==> config.mk <==
export PLATFORM = asap7
export DESIGN_NAME = micro_sequencer
export DESIGN_NICKNAME = d
export VERILOG_FILES = /design/src/rtl/micro_sequencer.sv
export SDC_FILE = /design/constraint.sdc
export NUM_CORES = 1
export LEC_CHECK = 0
export BUFFER_PORTS_ARGS = -buffer_cell BUFx2_ASAP7_75t_R
export CORE_MARGIN = 1.5
export CORE_UTILIZATION = 40
export CORNER = BC
export CTS_CLUSTER_DIAMETER = 10
export DETAILED_ROUTE_END_ITERATION = 8
export GPL_ROUTABILITY_DRIVEN = 0
export GPL_TIMING_DRIVEN = 0
export REMOVE_ABC_BUFFERS = 1
export SETUP_SLACK_MARGIN = 50.0
export SYNTH_ARGS = -nofsm -noshare
export SYNTH_HDL_FRONTEND = slang
export SYNTH_SLANG_ARGS = --single-unit
==> constraint.sdc <==
# times in ps, capacitances in fF
create_clock -name clk -period 480 [get_ports clk]
set_input_delay 72 -clock clk [delete_from_list [all_inputs] [get_ports clk]]
set_output_delay 72 -clock clk [all_outputs]
set_load 2 [all_outputs]
==> src/rtl/micro_sequencer.sv <==
// Microcode sequencer: holds the current opcode and microstep that address the microcode ROM.
// Handles halts, conditional micro-branches, interrupt entry and a stall watchdog.
module micro_sequencer #(
   parameter int UADDR_W   = 6,
   parameter int OPC_W     = 6,
   parameter int NUM_HALT  = 6,
   parameter int NUM_COND  = 4,
   parameter int FETCH_OPC = 0,
   parameter int IRQ_OPC   = 63,
   parameter int WDOG_W    = 16,
   parameter int SEL_W     = (NUM_COND > 1) ? $clog2(NUM_COND) : 1
) (
   input  logic                clk,
   input  logic                reset,
   input  logic [OPC_W-1:0]    instr_in,
   input  logic                ucode_end,
   input  logic                ucode_branch,
   input  logic [SEL_W-1:0]    branch_sel,
   input  logic [UADDR_W-1:0]  branch_target,
   input  logic [NUM_COND-1:0] cond,
   input  logic [NUM_HALT-1:0] halt_en,
   input  logic [NUM_HALT-1:0] halt_busy,
   input  logic                hard_halt,
   input  logic                irq,
   input  logic                irq_en,
   input  logic [WDOG_W-1:0]   wdog_limit,
   output logic [OPC_W-1:0]    opcode,
   output logic [UADDR_W-1:0]  uaddr,
   output logic                stalled,
   output logic                irq_ack,
   output logic                wdog_timeout,
   output logic                uaddr_overflow
);

   logic [OPC_W-1:0]   opcode_q, opcode_d;
   logic [UADDR_W-1:0] uaddr_q, uaddr_d;
   logic               irq_ack_q, irq_ack_d;
   logic               irq_pending_q, irq_pending_d;
   logic [WDOG_W-1:0]  wdog_cnt_q, wdog_cnt_d;
   logic               wdog_timeout_q, wdog_timeout_d;
   logic               overflow_q, overflow_d;

   logic               soft_wait_s;
   logic               stalled_s;
   logic               cond_hit_s;
   logic [WDOG_W-1:0]  wdog_inc_s;

   // Stall qualification and branch condition select; out-of-range selects read as false
   always_comb begin
      soft_wait_s = (|(halt_en & halt_busy)) & ~wdog_timeout_q;
      stalled_s   = hard_halt | soft_wait_s;
      wdog_inc_s  = wdog_cnt_q + WDOG_W'(1);
      cond_hit_s  = 1'b0;
      for (int i = 0; i < NUM_COND; i++) begin
         if (branch_sel == SEL_W'(i)) begin
            cond_hit_s = cond[i];
         end else begin
            cond_hit_s = cond_hit_s;
         end
      end
   end

   // Next-state for opcode/microstep sequencing, IRQ entry and watchdog
   always_comb begin
      opcode_d       = opcode_q;
      uaddr_d        = uaddr_q;
      irq_ack_d      = 1'b0;
      irq_pending_d  = irq_pending_q | irq;
      wdog_cnt_d     = wdog_cnt_q;
      wdog_timeout_d = wdog_timeout_q;
      overflow_d     = overflow_q;

      if (!stalled_s) begin
         if (ucode_end) begin
            uaddr_d        = '0;
            wdog_timeout_d = 1'b0;
            if (opcode_q != OPC_W'(FETCH_OPC)) begin
               opcode_d = OPC_W'(FETCH_OPC);
            end else if (irq_pending_q && irq_en && (opcode_q != OPC_W'(IRQ_OPC))) begin
               opcode_d      = OPC_W'(IRQ_OPC);
               irq_ack_d     = 1'b1;
               // A request arriving on the acknowledge edge stays pending
               irq_pending_d = irq;
            end else begin
               opcode_d = instr_in;
            end
         end else if (ucode_branch && cond_hit_s) begin
            uaddr_d = branch_target;
         end else begin
            uaddr_d = uaddr_q + UADDR_W'(1);
            if (uaddr_q == '1) begin
               overflow_d = 1'b1;
            end else begin
               overflow_d = overflow_q;
            end
         end
      end else begin
         opcode_d = opcode_q;
         uaddr_d  = uaddr_q;
      end

      // Only soft waits age the watchdog; a hard halt freezes the count
      if ((wdog_limit == '0) || !stalled_s) begin
         wdog_cnt_d = '0;
      end else if (soft_wait_s && !hard_halt) begin
         wdog_cnt_d = wdog_inc_s;
         if (wdog_inc_s == wdog_limit) begin
            wdog_timeout_d = 1'b1;
         end else begin
            wdog_timeout_d = wdog_timeout_q;
         end
      end else begin
         wdog_cnt_d = wdog_cnt_q;
      end
   end

   // State registers with asynchronous active-high reset
   always_ff @(posedge clk or posedge reset) begin
      if (reset) begin
         opcode_q       <= OPC_W'(FETCH_OPC);
         uaddr_q        <= '0;
         irq_ack_q      <= 1'b0;
         irq_pending_q  <= 1'b0;
         wdog_cnt_q     <= '0;
         wdog_timeout_q <= 1'b0;
         overflow_q     <= 1'b0;
      end else begin
         opcode_q       <= opcode_d;
         uaddr_q        <= uaddr_d;
         irq_ack_q      <= irq_ack_d;
         irq_pending_q  <= irq_pending_d;
         wdog_cnt_q     <= wdog_cnt_d;
         wdog_timeout_q <= wdog_timeout_d;
         overflow_q     <= overflow_d;
      end
   end

   assign opcode         = opcode_q;
   assign uaddr          = uaddr_q;
   assign stalled        = stalled_s;
   assign irq_ack        = irq_ack_q;
   assign wdog_timeout   = wdog_timeout_q;
   assign uaddr_overflow = overflow_q;

endmodule

==> results of run 1 <==
-- final timing paths --
check	endpoint	cells past startpoint	from
max	wdog_timeout$_DFFE_PP0P_	6	wdog_cnt_q[0]$_DFFE_PP0P_
max reg2reg	wdog_timeout$_DFFE_PP0P_	6	wdog_cnt_q[0]$_DFFE_PP0P_
min reg2reg	irq_pending_q$_DFF_PP0_	2	irq_pending_q$_DFF_PP0_
min	irq_pending_q$_DFF_PP0_	2	irq
max in group asynchronous	uaddr[4]$_DFFE_PP0N_	2	reset
min in group asynchronous	uaddr[5]$_DFFE_PP0N_	2	reset
-- cell families (layout without fill, tap and decap cells) --
| family | count (synthesis) | count (layout) | synth area share [%] |
|---|---|---|---|
| AOI/OAI and AO/OA | 75 | 75 | 23.7 |
| xor gates and xnor gates | 22 | 22 | 10.1 |
| buffers and inverters | 48 | 111 | 8.68 |
| DFF | 32 | 32 | 34.6 |
| other | 1 | 32 | 0.125 |
| and+or+nand+nor | 84 | 84 | 22.9 |
-- power breakdown --
group	switching (uW)	total, uW	internal (uW)
Sequential	29.7	133	103
Clock	35.9	87.2	51.3
Combinational	72.6	172	99.5
-- flip-flops by register name, summed over array words and instances (netlist names) --
name	cells
uaddr	6
irq_ack	1
wdog_cnt_q	16
uaddr_overflow	1
wdog_timeout	1
irq_pending_q	1
opcode	6
-- layout make-up --
| type | instances | area [um2] | area share [%] |
|---|---|---|---|
| Inverter | 35 | 1.53 | 3.57 |
| Timing Repair Buffer | 68 | 4.96 | 11.6 |
| Tap cell | 68 | 1.98 | 4.62 |
| Sequential cell | 32 | 12.1 | 28.3 |
| Tie cell | 32 | 1.40 | 3.26 |
| Clock buffer | 8 | 1.01 | 2.35 |
| Multi-Input combinational cell | 181 | 19.9 | 46.3 |
-- critical path, cell delays in order (launching register included) --
cell,delay [ps]
DFFASRHQNx1,66
OR4x1,71
OR3x1,41
OR2x2,24
XNOR2x2,21
AND5x1,31
AO21x2,17
-- through the flow --
stage          cell area (um2)  power, uW  util [%]  std cells
2_1_floorplan             34.9        268         -        280
3_5_place_dp              41.9        309      48.8        416
3_3_place_gp              41.9        308      48.8        416
6_report                  42.9        392      50.0        424
5_1_grt                   42.9        409      50.0        424
4_1_cts                   42.9        396      50.0        424
-- cells in the final DEF (no fill, tap or decap), types with 3 or more instances in the layout --
cell         count
AND2x2           5
AND3x1           6
AND4x1           6
AO21x1          22
AO22x1          10
AO32x1           7
BUFx2           73
DFFASRHQNx1     32
INVx1           35
NAND2x1          9
NOR2x1          14
OA211x2          6
OA21x2          13
OAI21x1         11
OR2x2           11
OR3x1           16
OR4x1            7
OR5x1            3
TIEHIx1         32
XNOR2x2         15
XOR2x2           6
-- routing by layer --
| metal | part of all wire [%] | vias to the layer above | track usage, % |
|---|---|---|---|
| M2 | 38 | 1460 | 13.0 |
| M5 | 5.4 | 0 | 2.02 |
| M3 | 47 | 146 | 12.3 |
| M4 | 8.7 | 47 | 2.62 |
| M1 | - | 1067 | - |
| M6 | 0 | 0 | 0 |
| M7 | 0 | - | 0 |
==> results.sh, run 1 <==
export IMPL_hold_viol_final=0
export IMPL_cts_buffers=5
export IMPL_slew_headroom_pct=37.4
export IMPL_drc_errors=0
export IMPL_grt_overflow=0
export IMPL_ys_flop_type="DFFASRHQNx1"
export IMPL_cp_required_ps=507
export IMPL_synth_area_leaders="DFFASRHQNx1 35%, XNOR2x2 6.9%, AO21x1 5.5%"
export IMPL_wl_per_cell_um=1.79
export IMPL_cts_tree="built"
export IMPL_drt_m2_wl_um=292
export IMPL_cts_hold_buf=0
export IMPL_hold_path_class="in2reg"
export IMPL_rows=34
export IMPL_cts_reportedPaths_clkPinSlew_ps=24
export IMPL_diodes=0
export IMPL_setup_viol=0
export IMPL_p_leak_uw=0.0217
export IMPL_postCtsSetupBuffers=0
export IMPL_synth_top_area_cell="DFFASRHQNx1"
export IMPL_fmax_mhz=3470
export IMPL_async_reset_ff_share_pct=100
export IMPL_synthCells=262
export IMPL_cap_violations=0
export IMPL_grt_pass1_vias=2660
export IMPL_cp_end_kind="register"
export IMPL_status="complete, no violations"
export IMPL_holdWs_ps=41.7
export IMPL_drt_iter0_markers=68
export IMPL_die_area_um2=153
export IMPL_ioPinCount=69
export IMPL_worstPathMaxFanout=16
export IMPL_critical_path_class="reg2reg"
export IMPL_slew_violations=0
export IMPL_power_density_nw_per_um2=9150
export IMPL_grt_max_degree=33
export IMPL_cts_resized=0
export IMPL_areaGrowthSynthToFinish_pct=22.2
export IMPL_fin_tns_setup_ps=0
export IMPL_drive_gt1_share_pct=38.2
export IMPL_via_count=2720
export IMPL_grt_usage_pct=6.12
export IMPL_period_share_pct=60.0
export IMPL_wl_m4_um=66
export IMPL_via_per_inst=6.42
export IMPL_synth_common_cells="35 x INVx1, 32 x DFFASRHQNx1, 22 x AO21x1"
export IMPL_grt_pass1_wl_mm=1.22
export IMPL_ys_types=34
export IMPL_die_y_um=12.4
export IMPL_dr_pass1_iters=2
export IMPL_synth_top_area_share_pct=34.6
export IMPL_syn_area_per_cell_um2=0.134
export IMPL_nets=408
export IMPL_synth_warning_count=1
export IMPL_ant_nets=0
export IMPL_n_fill_cell=521
export IMPL_final_setup_worst_slack_ps=192
export IMPL_ys_seq_elements=32
export IMPL_io_buffers=68
export IMPL_finalClockSkew_ps=3.67
export IMPL_die_w_um=12.4
export IMPL_cp_arrival_ps=315
export IMPL_synth_most_common_cell="INVx1"
export IMPL_seq_area_frac_synth_pct=34.6
export IMPL_htreeDepth=2
export IMPL_tightest_slew_ps=200
export IMPL_m3_length_um=360
export IMPL_place_worst_setup_slack_ps=196
export IMPL_start_util_pct=40.9
export IMPL_clkSinkCount=32
export IMPL_routed_wl_um=760
export IMPL_core_area_um2=85.8
export IMPL_synth_area_um2=35.1
export IMPL_cts_root_buf="BUFx2"
export IMPL_clock_latency_ps=38
export IMPL_rsz0062_at_grt="no"
export IMPL_critPathLaunchType="register"
export IMPL_dpl_hpwl_um=609
export IMPL_vdd_ir_drop_worst_mv=2.34
export IMPL_post_route_min_period_ps=288
export IMPL_clockBufferDepth=2
export IMPL_r2r_slack_ps=192
No activity file was read; power rests on OpenSTA's default activity.
==> inputs of run 2 (changes only) <==
Settings changed: ABC_AREA from default to 1, PLACE_DENSITY from default to 0.66.
Clock period 480 ps to 250 ps, I/O delays scaled along.
==> run 2 against run 1 <==
  * Sequential power rose by 77%
  * Final cell count rose by 19%
  * Final area rose by 16%
  * Synthesized area rose by 8.6%
  * Sequential share of layout area fell by 3.8 points
  * Register-to-register slack got worse by 150 ps
  * Via count rose by 12%
  * Utilization rose by 3.9 points
  * Clock-buffer cell count fell by 2
  * Largest power group unchanged
  * First-iteration DRC count rose by 2.9%
  * Largest cell class unchanged
  * Global-route usage rose by 0.33 points
==> results.sh, run 2 <==
export IMPL_drc_errors=0
export IMPL_drt_m2_wl_um=335
export IMPL_critical_path_class="reg2reg"
export IMPL_areaGrowthSynthToFinish_pct=30.0
export IMPL_ys_types=34
export IMPL_vdd_ir_drop_worst_mv=4.06
export IMPL_regToRegEndpoint="wdog_timeout$_DFFE_PP0P_"
export IMPL_grt_pass1_wl_mm=1.38
export IMPL_dpl_hpwl_um=664
export IMPL_wl_m4_um=74
export IMPL_p_total_uw=794
export IMPL_min_to="irq_pending_q$_DFF_PP0_"
export IMPL_power_frac_seq_pct=29.7
export IMPL_ant_nets=0
export IMPL_critPathSlowestCell="DFFASRHQNx1"
export IMPL_slew_violations=0
export IMPL_power_density_nw_per_um2=16000
export IMPL_slew_headroom_pct=34.6
export IMPL_diodes=0
export IMPL_clkSinkCount=32
export IMPL_wl_per_cell_um=1.71
export IMPL_multi_input_area_um2=23.2
export IMPL_grt_overflow=0
export IMPL_n_fill_cell=570
export IMPL_min_from="irq"
export IMPL_final_setup_worst_slack_ps=41.7
export IMPL_post_route_min_period_ps=208
export IMPL_hold_path_class="in2reg"
export IMPL_finalClockSkew_ps=3.65
export IMPL_ff_latch_area_um2=12.1
export IMPL_r2r_cells=12
export IMPL_cts_tree="built"
export IMPL_via_per_inst=6.06
export IMPL_tightest_slew_ps=209
export IMPL_worstPathMaxFanout=5
export IMPL_grt_max_degree=33
export IMPL_fin_tns_setup_ps=0
export IMPL_cp_slowest_stage_delay_ps=53
export IMPL_dr_pass1_iters=2
export IMPL_r2r_slack_ps=42
export IMPL_cts_root_buf="BUFx2"
export IMPL_cp_arrival_ps=245
export IMPL_synth_most_common_cell="INVx1"
export IMPL_largest_reg_flops=16
export IMPL_rows=35
export IMPL_worstReg2RegStart="wdog_cnt_q[0]$_DFFE_PP0P_"
export IMPL_synth_top_area_share_pct=31.8
export IMPL_synth_area_um2=38.1
export IMPL_synth_area_leaders="DFFASRHQNx1 32%, NOR2x1 11%, NAND2x1 7.8%"
export IMPL_grt_pass1_vias=2942
export IMPL_htreeDepth=2
export IMPL_clockBufferDepth=2
export IMPL_status="complete, no violations"
export IMPL_synth_common_cells="53 x INVx1, 50 x NOR2x1, 34 x NAND2x1"
export IMPL_path_common_cell="NOR2x1"
export IMPL_rsz0062_at_grt="yes"
export IMPL_crit_buf_inv=2
export IMPL_nets=485
export IMPL_comb_power_share_pct=53.1
export IMPL_path_cells="BUFx3 > BUFx6f > XOR2x2 > NOR2x1 > OAI21x1 > NOR2x1 > NAND2x1 > NOR2x1 > NAND2x1 > NOR2x1 > NAND2x1 > OAI21x1"
export IMPL_ys_seq_elements=32
export IMPL_crit_family="simple AND/OR/NAND/NOR gates"
export IMPL_synth_top_area_cell="DFFASRHQNx1"
export IMPL_via_count=3048
export IMPL_critPathLaunchType="register"
export IMPL_layout_common_cells="72 x BUFx2, 51 x INVx1, 50 x NOR2x1"
export IMPL_m3_length_um=412
export IMPL_min_path_cells=3
export IMPL_cp_end_kind="register"
export IMPL_async_reset_ff_share_pct=100
export IMPL_power_switching_uw=326
export IMPL_crit_cells=12
export IMPL_start_util_pct=41.5
export IMPL_place_worst_setup_slack_ps=12.0
export IMPL_cts_hold_buf=0
export IMPL_syn_area_per_cell_um2=0.125
export IMPL_hold_viol_final=0
export IMPL_holdWs_ps=4.37
export IMPL_ys_flop_type="DFFASRHQNx1"
export IMPL_synth_warning_count=1
export IMPL_cap_violations=0
export IMPL_period_share_pct=83.3
export IMPL_cts_buffers=5
export IMPL_synthCells=304
export IMPL_cp_required_ps=287
export IMPL_setup_viol=0
export IMPL_clkPwrFrac_pct=17.2
export IMPL_io_buffers=68
export IMPL_grt_usage_pct=6.46
export IMPL_top_register="wdog_cnt_q"
export IMPL_fmax_mhz=4800
export IMPL_core_area_um2=91.9
export IMPL_die_area_um2=163
export IMPL_die_w_um=12.8
export IMPL_ioPinCount=69
export IMPL_drive_gt1_share_pct=33.3
export IMPL_die_y_um=12.8
export IMPL_final_common_cell="BUFx2"
export IMPL_routed_wl_um=862
export IMPL_drt_iter0_markers=70
export IMPL_clock_latency_ps=39
export IMPL_p_leak_uw=0.0266
export IMPL_cts_reportedPaths_clkPinSlew_ps=27
export IMPL_power_internal_uw=468
export IMPL_seq_area_frac_synth_pct=31.8
export IMPL_p_sw_share_pct=41.1
## run 2: cell count changes after synthesis, sizes merged, moves of 6 or more
cell	previous run	this run
AO32	7	14
BUF	13	4
OR3	16	0
OA211	6	0
NAND2	9	39
OR4	7	1
NOR2	14	58
AO22	10	1
AOI21	1	15
INV	35	56
OR2	11	2
XNOR2	16	3
OA21	13	3
## run 2: worst max-delay path by stage
stage | endpoint | from | slack, ps
CTS | wdog_timeout$_DFFE_PP0P_ | wdog_cnt_q[1]$_DFFE_PP0P_ | 42
global route | wdog_timeout$_DFFE_PP0P_ | wdog_cnt_q[1]$_DFFE_PP0P_ | 31
detailed placement | wdog_timeout$_DFFE_PP0P_ | wdog_cnt_q[0]$_DFFE_PP0P_ | 12
floorplan | wdog_timeout$_DFFE_PP0P_ | wdog_cnt_q[0]$_DFFE_PP0P_ | 28
global placement | wdog_timeout$_DFFE_PP0P_ | wdog_cnt_q[0]$_DFFE_PP0P_ | 14
finish | wdog_timeout$_DFFE_PP0P_ | wdog_cnt_q[0]$_DFFE_PP0P_ | 42
## run 2: per-layer routing
metal / part of all wire (%) / track usage [%]
M3: 48 / 12.8
M2: 39 / 14.6
M5: 4.6 / 2.24
M4: 8.6 / 1.98
M6: 0 / 0
M7: 0 / 0
## run 2: area by class of cell
type                       instances  area share, %
inverter                          56           5.15
tap                               70           4.12
timing repair buffer              94           15.0
tie                               32           2.83
clock buffer                       6           1.21
sequential                        32           24.5
multi-input combinational        211           46.9
clock inverter                     2          0.324
## run 2: cell families (layout without fill, tap and decap cells)
logic type             count (synthesis)  count (layout)  synth area share (%)
buffers and inverters                 60             158                  7.73
AND/OR/NAND/NOR                      123             123                  33.3
flip-flops                            32              32                  31.8
XOR/XNOR                              13              13                  5.66
AO/OA/AOI/OAI                         75              75                  21.4
other                                  1              32                 0.115
## run 2: worst register-to-register path, delay by kind of cell, from the launching register on
family	cells	stage delay, ps
simple gates	7	71
flops	1	53
buf+inv	2	37
xor+xnor	1	26
compound gates	2	18
## run 2: power groups by stage
stage	sequential, uW	combinational, uW	clock, uW
finish	236	421	136
global route	239	442	143
CTS	237	416	137
detailed placement	252	359	0
global placement	251	357	0
floorplan	245	281	0
## run 2: repair_timing
item | in CTS | in global routing
gates cloned | 0 | 0
setup buffers | 20 | 6
pin swaps | 12 | 5
endpoints found under the setup margin | 8 | 2
gates resized for setup | 7 | 2
## run 2: metrics by stage
step / instances / util, % / area [um2]
CTS: 497 / 53.3 / 48.9
floorplan: 331 / - / 39.0
global route: 503 / 53.9 / 49.5
global placement: 469 / 50.1 / 46.0
finish: 503 / 53.9 / 49.5
detailed placement: 469 / 50.1 / 46.0
==> inputs of run 3 (changes only) <==
Clock period 250 ps to 180 ps, I/O delays scaled along.
==> run 3 against run 2 <==
  * The run now ends with negative setup slack unresolved
  * Register-to-register slack got worse by 68 ps
  * Non-clock buffer count rose by 38
  * Clock power increased by 39%
  * Critical path type unchanged
  * Largest cell class unchanged
==> results.sh, run 3 (synthesis results as in run 2) <==
export IMPL_status="finished with violations"
export IMPL_violations="negative setup slack"
export IMPL_cts_root_buf="BUFx2"
export IMPL_cts_tree="built"
export IMPL_m3_length_um=452
export IMPL_multi_input_area_um2=24.1
export IMPL_wl_m4_um=81
export IMPL_cp_end_kind="register"
export IMPL_areaGrowthSynthToFinish_pct=42.8
export IMPL_r2r_slack_ps=-26
export IMPL_hold_viol_final=0
export IMPL_start_util_pct=41.5
export IMPL_path_cells="NOR2x2 > NAND2x2 > NOR2x2 > NAND2x2 > XOR2x1 > NOR2x1 > NOR3x1 > NAND3x1 > OAI21x1"
export IMPL_dr_pass1_iters=2
export IMPL_grt_overflow=0
export IMPL_dp_cells=469
export IMPL_drive_gt1_share_pct=43.0
export IMPL_drt_m2_wl_um=354
export IMPL_via_per_inst=6.04
export IMPL_setup_viol=4
export IMPL_finalClockSkew_ps=3.36
export IMPL_vdd_ir_drop_worst_mv=7.81
export IMPL_drc_errors=0
export IMPL_crit_path_start="wdog_cnt_q[1]$_DFFE_PP0P_"
export IMPL_cap_violations=0
export IMPL_htreeDepth=2
export IMPL_min_path_cells=4
export IMPL_grt_max_degree=33
export IMPL_p_total_uw=1290
export IMPL_clockBufferDepth=2
export IMPL_worstReg2RegStart="wdog_cnt_q[1]$_DFFE_PP0P_"
export IMPL_cts_reportedPaths_clkPinSlew_ps=26
export IMPL_min_to="irq_pending_q$_DFF_PP0_"
export IMPL_critical_path_class="reg2reg"
export IMPL_post_route_min_period_ps=206
export IMPL_via_count=3274
export IMPL_hold_path_class="in2reg"
export IMPL_critPathSlowestCell="DFFASRHQNx1"
export IMPL_critPathLaunchType="register"
export IMPL_regToRegEndpoint="wdog_timeout$_DFFE_PP0P_"
export IMPL_cp_slowest_stage_delay_ps=55
export IMPL_cp_arrival_ps=233
export IMPL_p_leak_uw=0.0321
export IMPL_fmax_mhz=4850
export IMPL_slew_violations=0
export IMPL_rsz0062_at_grt="yes"
export IMPL_r2r_cells=9
export IMPL_slew_headroom_pct=34.7
export IMPL_dpl_hpwl_um=664
export IMPL_min_from="irq"
export IMPL_die_w_um=12.8
export IMPL_die_area_um2=163
export IMPL_layout_common_cells="68 x BUFx3, 60 x BUFx2, 48 x NOR2x1, 39 x INVx1"
export IMPL_instances_no_fill=542
export IMPL_ff_latch_area_um2=12.1
export IMPL_cts_buffers=5
export IMPL_final_common_cell="BUFx3"
export IMPL_fin_tns_setup_ps=-32.1
export IMPL_period_share_pct=115
export IMPL_clock_latency_ps=39
export IMPL_n_fill_cell=547
export IMPL_cp_required_ps=207
export IMPL_rows=35
export IMPL_power_density_nw_per_um2=23800
export IMPL_top_register="wdog_cnt_q"
export IMPL_grt_usage_pct=6.93
export IMPL_final_setup_worst_slack_ps=-26.3
export IMPL_io_buffers=68
export IMPL_die_y_um=12.8
export IMPL_clkSinkCount=32
export IMPL_ant_nets=0
export IMPL_core_area_um2=91.9
export IMPL_wl_per_cell_um=1.71
export IMPL_worstPathMaxFanout=3
export IMPL_grt_pass1_vias=3171
export IMPL_grt_pass1_wl_mm=1.48
export IMPL_ioPinCount=69
export IMPL_largest_reg_flops=16
export IMPL_routed_wl_um=926
export IMPL_diodes=0
export IMPL_drt_iter0_markers=55
export IMPL_tightest_slew_ps=209
export IMPL_nets=524
run 3: cell types whose count changed in the layout (fill, tap and decap cells not counted), sizes merged:
cell,before,now
AND2,6,7
BUF,100,138
run 3: cell type report:
class / count / area share (%)
Clock inverter: 2 / 0.295
Inverter: 56 / 5.09
Tap cell: 70 / 3.75
Sequential cell: 32 / 22.3
Multi-Input combinational cell: 212 / 44.2
Timing Repair Buffer: 132 / 20.7
Tie cell: 32 / 2.57
Clock buffer: 6 / 1.10
run 3: power by group:
part | internal, uW | switching [uW]
combinational | 437 | 349
clock | 81.8 | 107
sequential | 272 | 47.3
run 3: critical path: cells and delay by family, from the launching register on:
kind	cells	cell delay [ps]
flip-flops	1	55
AO/OA/AOI/OAI	1	10
XOR/XNOR	1	21
AND/OR/NAND/NOR	7	104
run 3: worst max path at each step:
stage | depth (start not counted) | endpoint
floorplan | 9 | wdog_timeout$_DFFE_PP0P_
global placement | 9 | wdog_timeout$_DFFE_PP0P_
detailed placement | 9 | wdog_timeout$_DFFE_PP0P_
CTS | 11 | wdog_timeout$_DFFE_PP0P_
global route | 9 | wdog_timeout$_DFFE_PP0P_
finish | 9 | wdog_timeout$_DFFE_PP0P_
run 3: metrics by stage:
stage / cell area (um2) / hold WS [ps] / util, % / setup slack [ps]
after floorplan: 39.0 / 26.2 / - / -41.9
after global placement: 46.0 / 37.1 / 50.1 / -56.4
after detailed placement: 46.0 / 37.7 / 50.1 / -58.0
after CTS: 53.2 / 5.13 / 57.9 / -27.8
after global routing: 54.4 / 4.40 / 59.2 / -37.1
final: 54.4 / 6.29 / 59.2 / -26.3
run 3: what timing repair did:
item / in CTS / in global routing
gates cloned: 0 / 1
hold buffers: 3 / 0
resized for setup: 51 / 9
pin swaps: 27 / 11
hold endpoints to repair: 3 / 0
setup endpoints to repair: 48 / 48
setup buffers: 52 / 9
run 3: metal layers:
layer | track usage (%) | vias up | share of wire, %
M1 | - | 1271 | -
M2 | 15.5 | 1786 | 38
M3 | 14.2 | 174 | 49
M4 | 1.98 | 43 | 8.7
M5 | 2.06 | 0 | 4.0
M6 | 0 | 0 | 0
M7 | 0 | - | 0
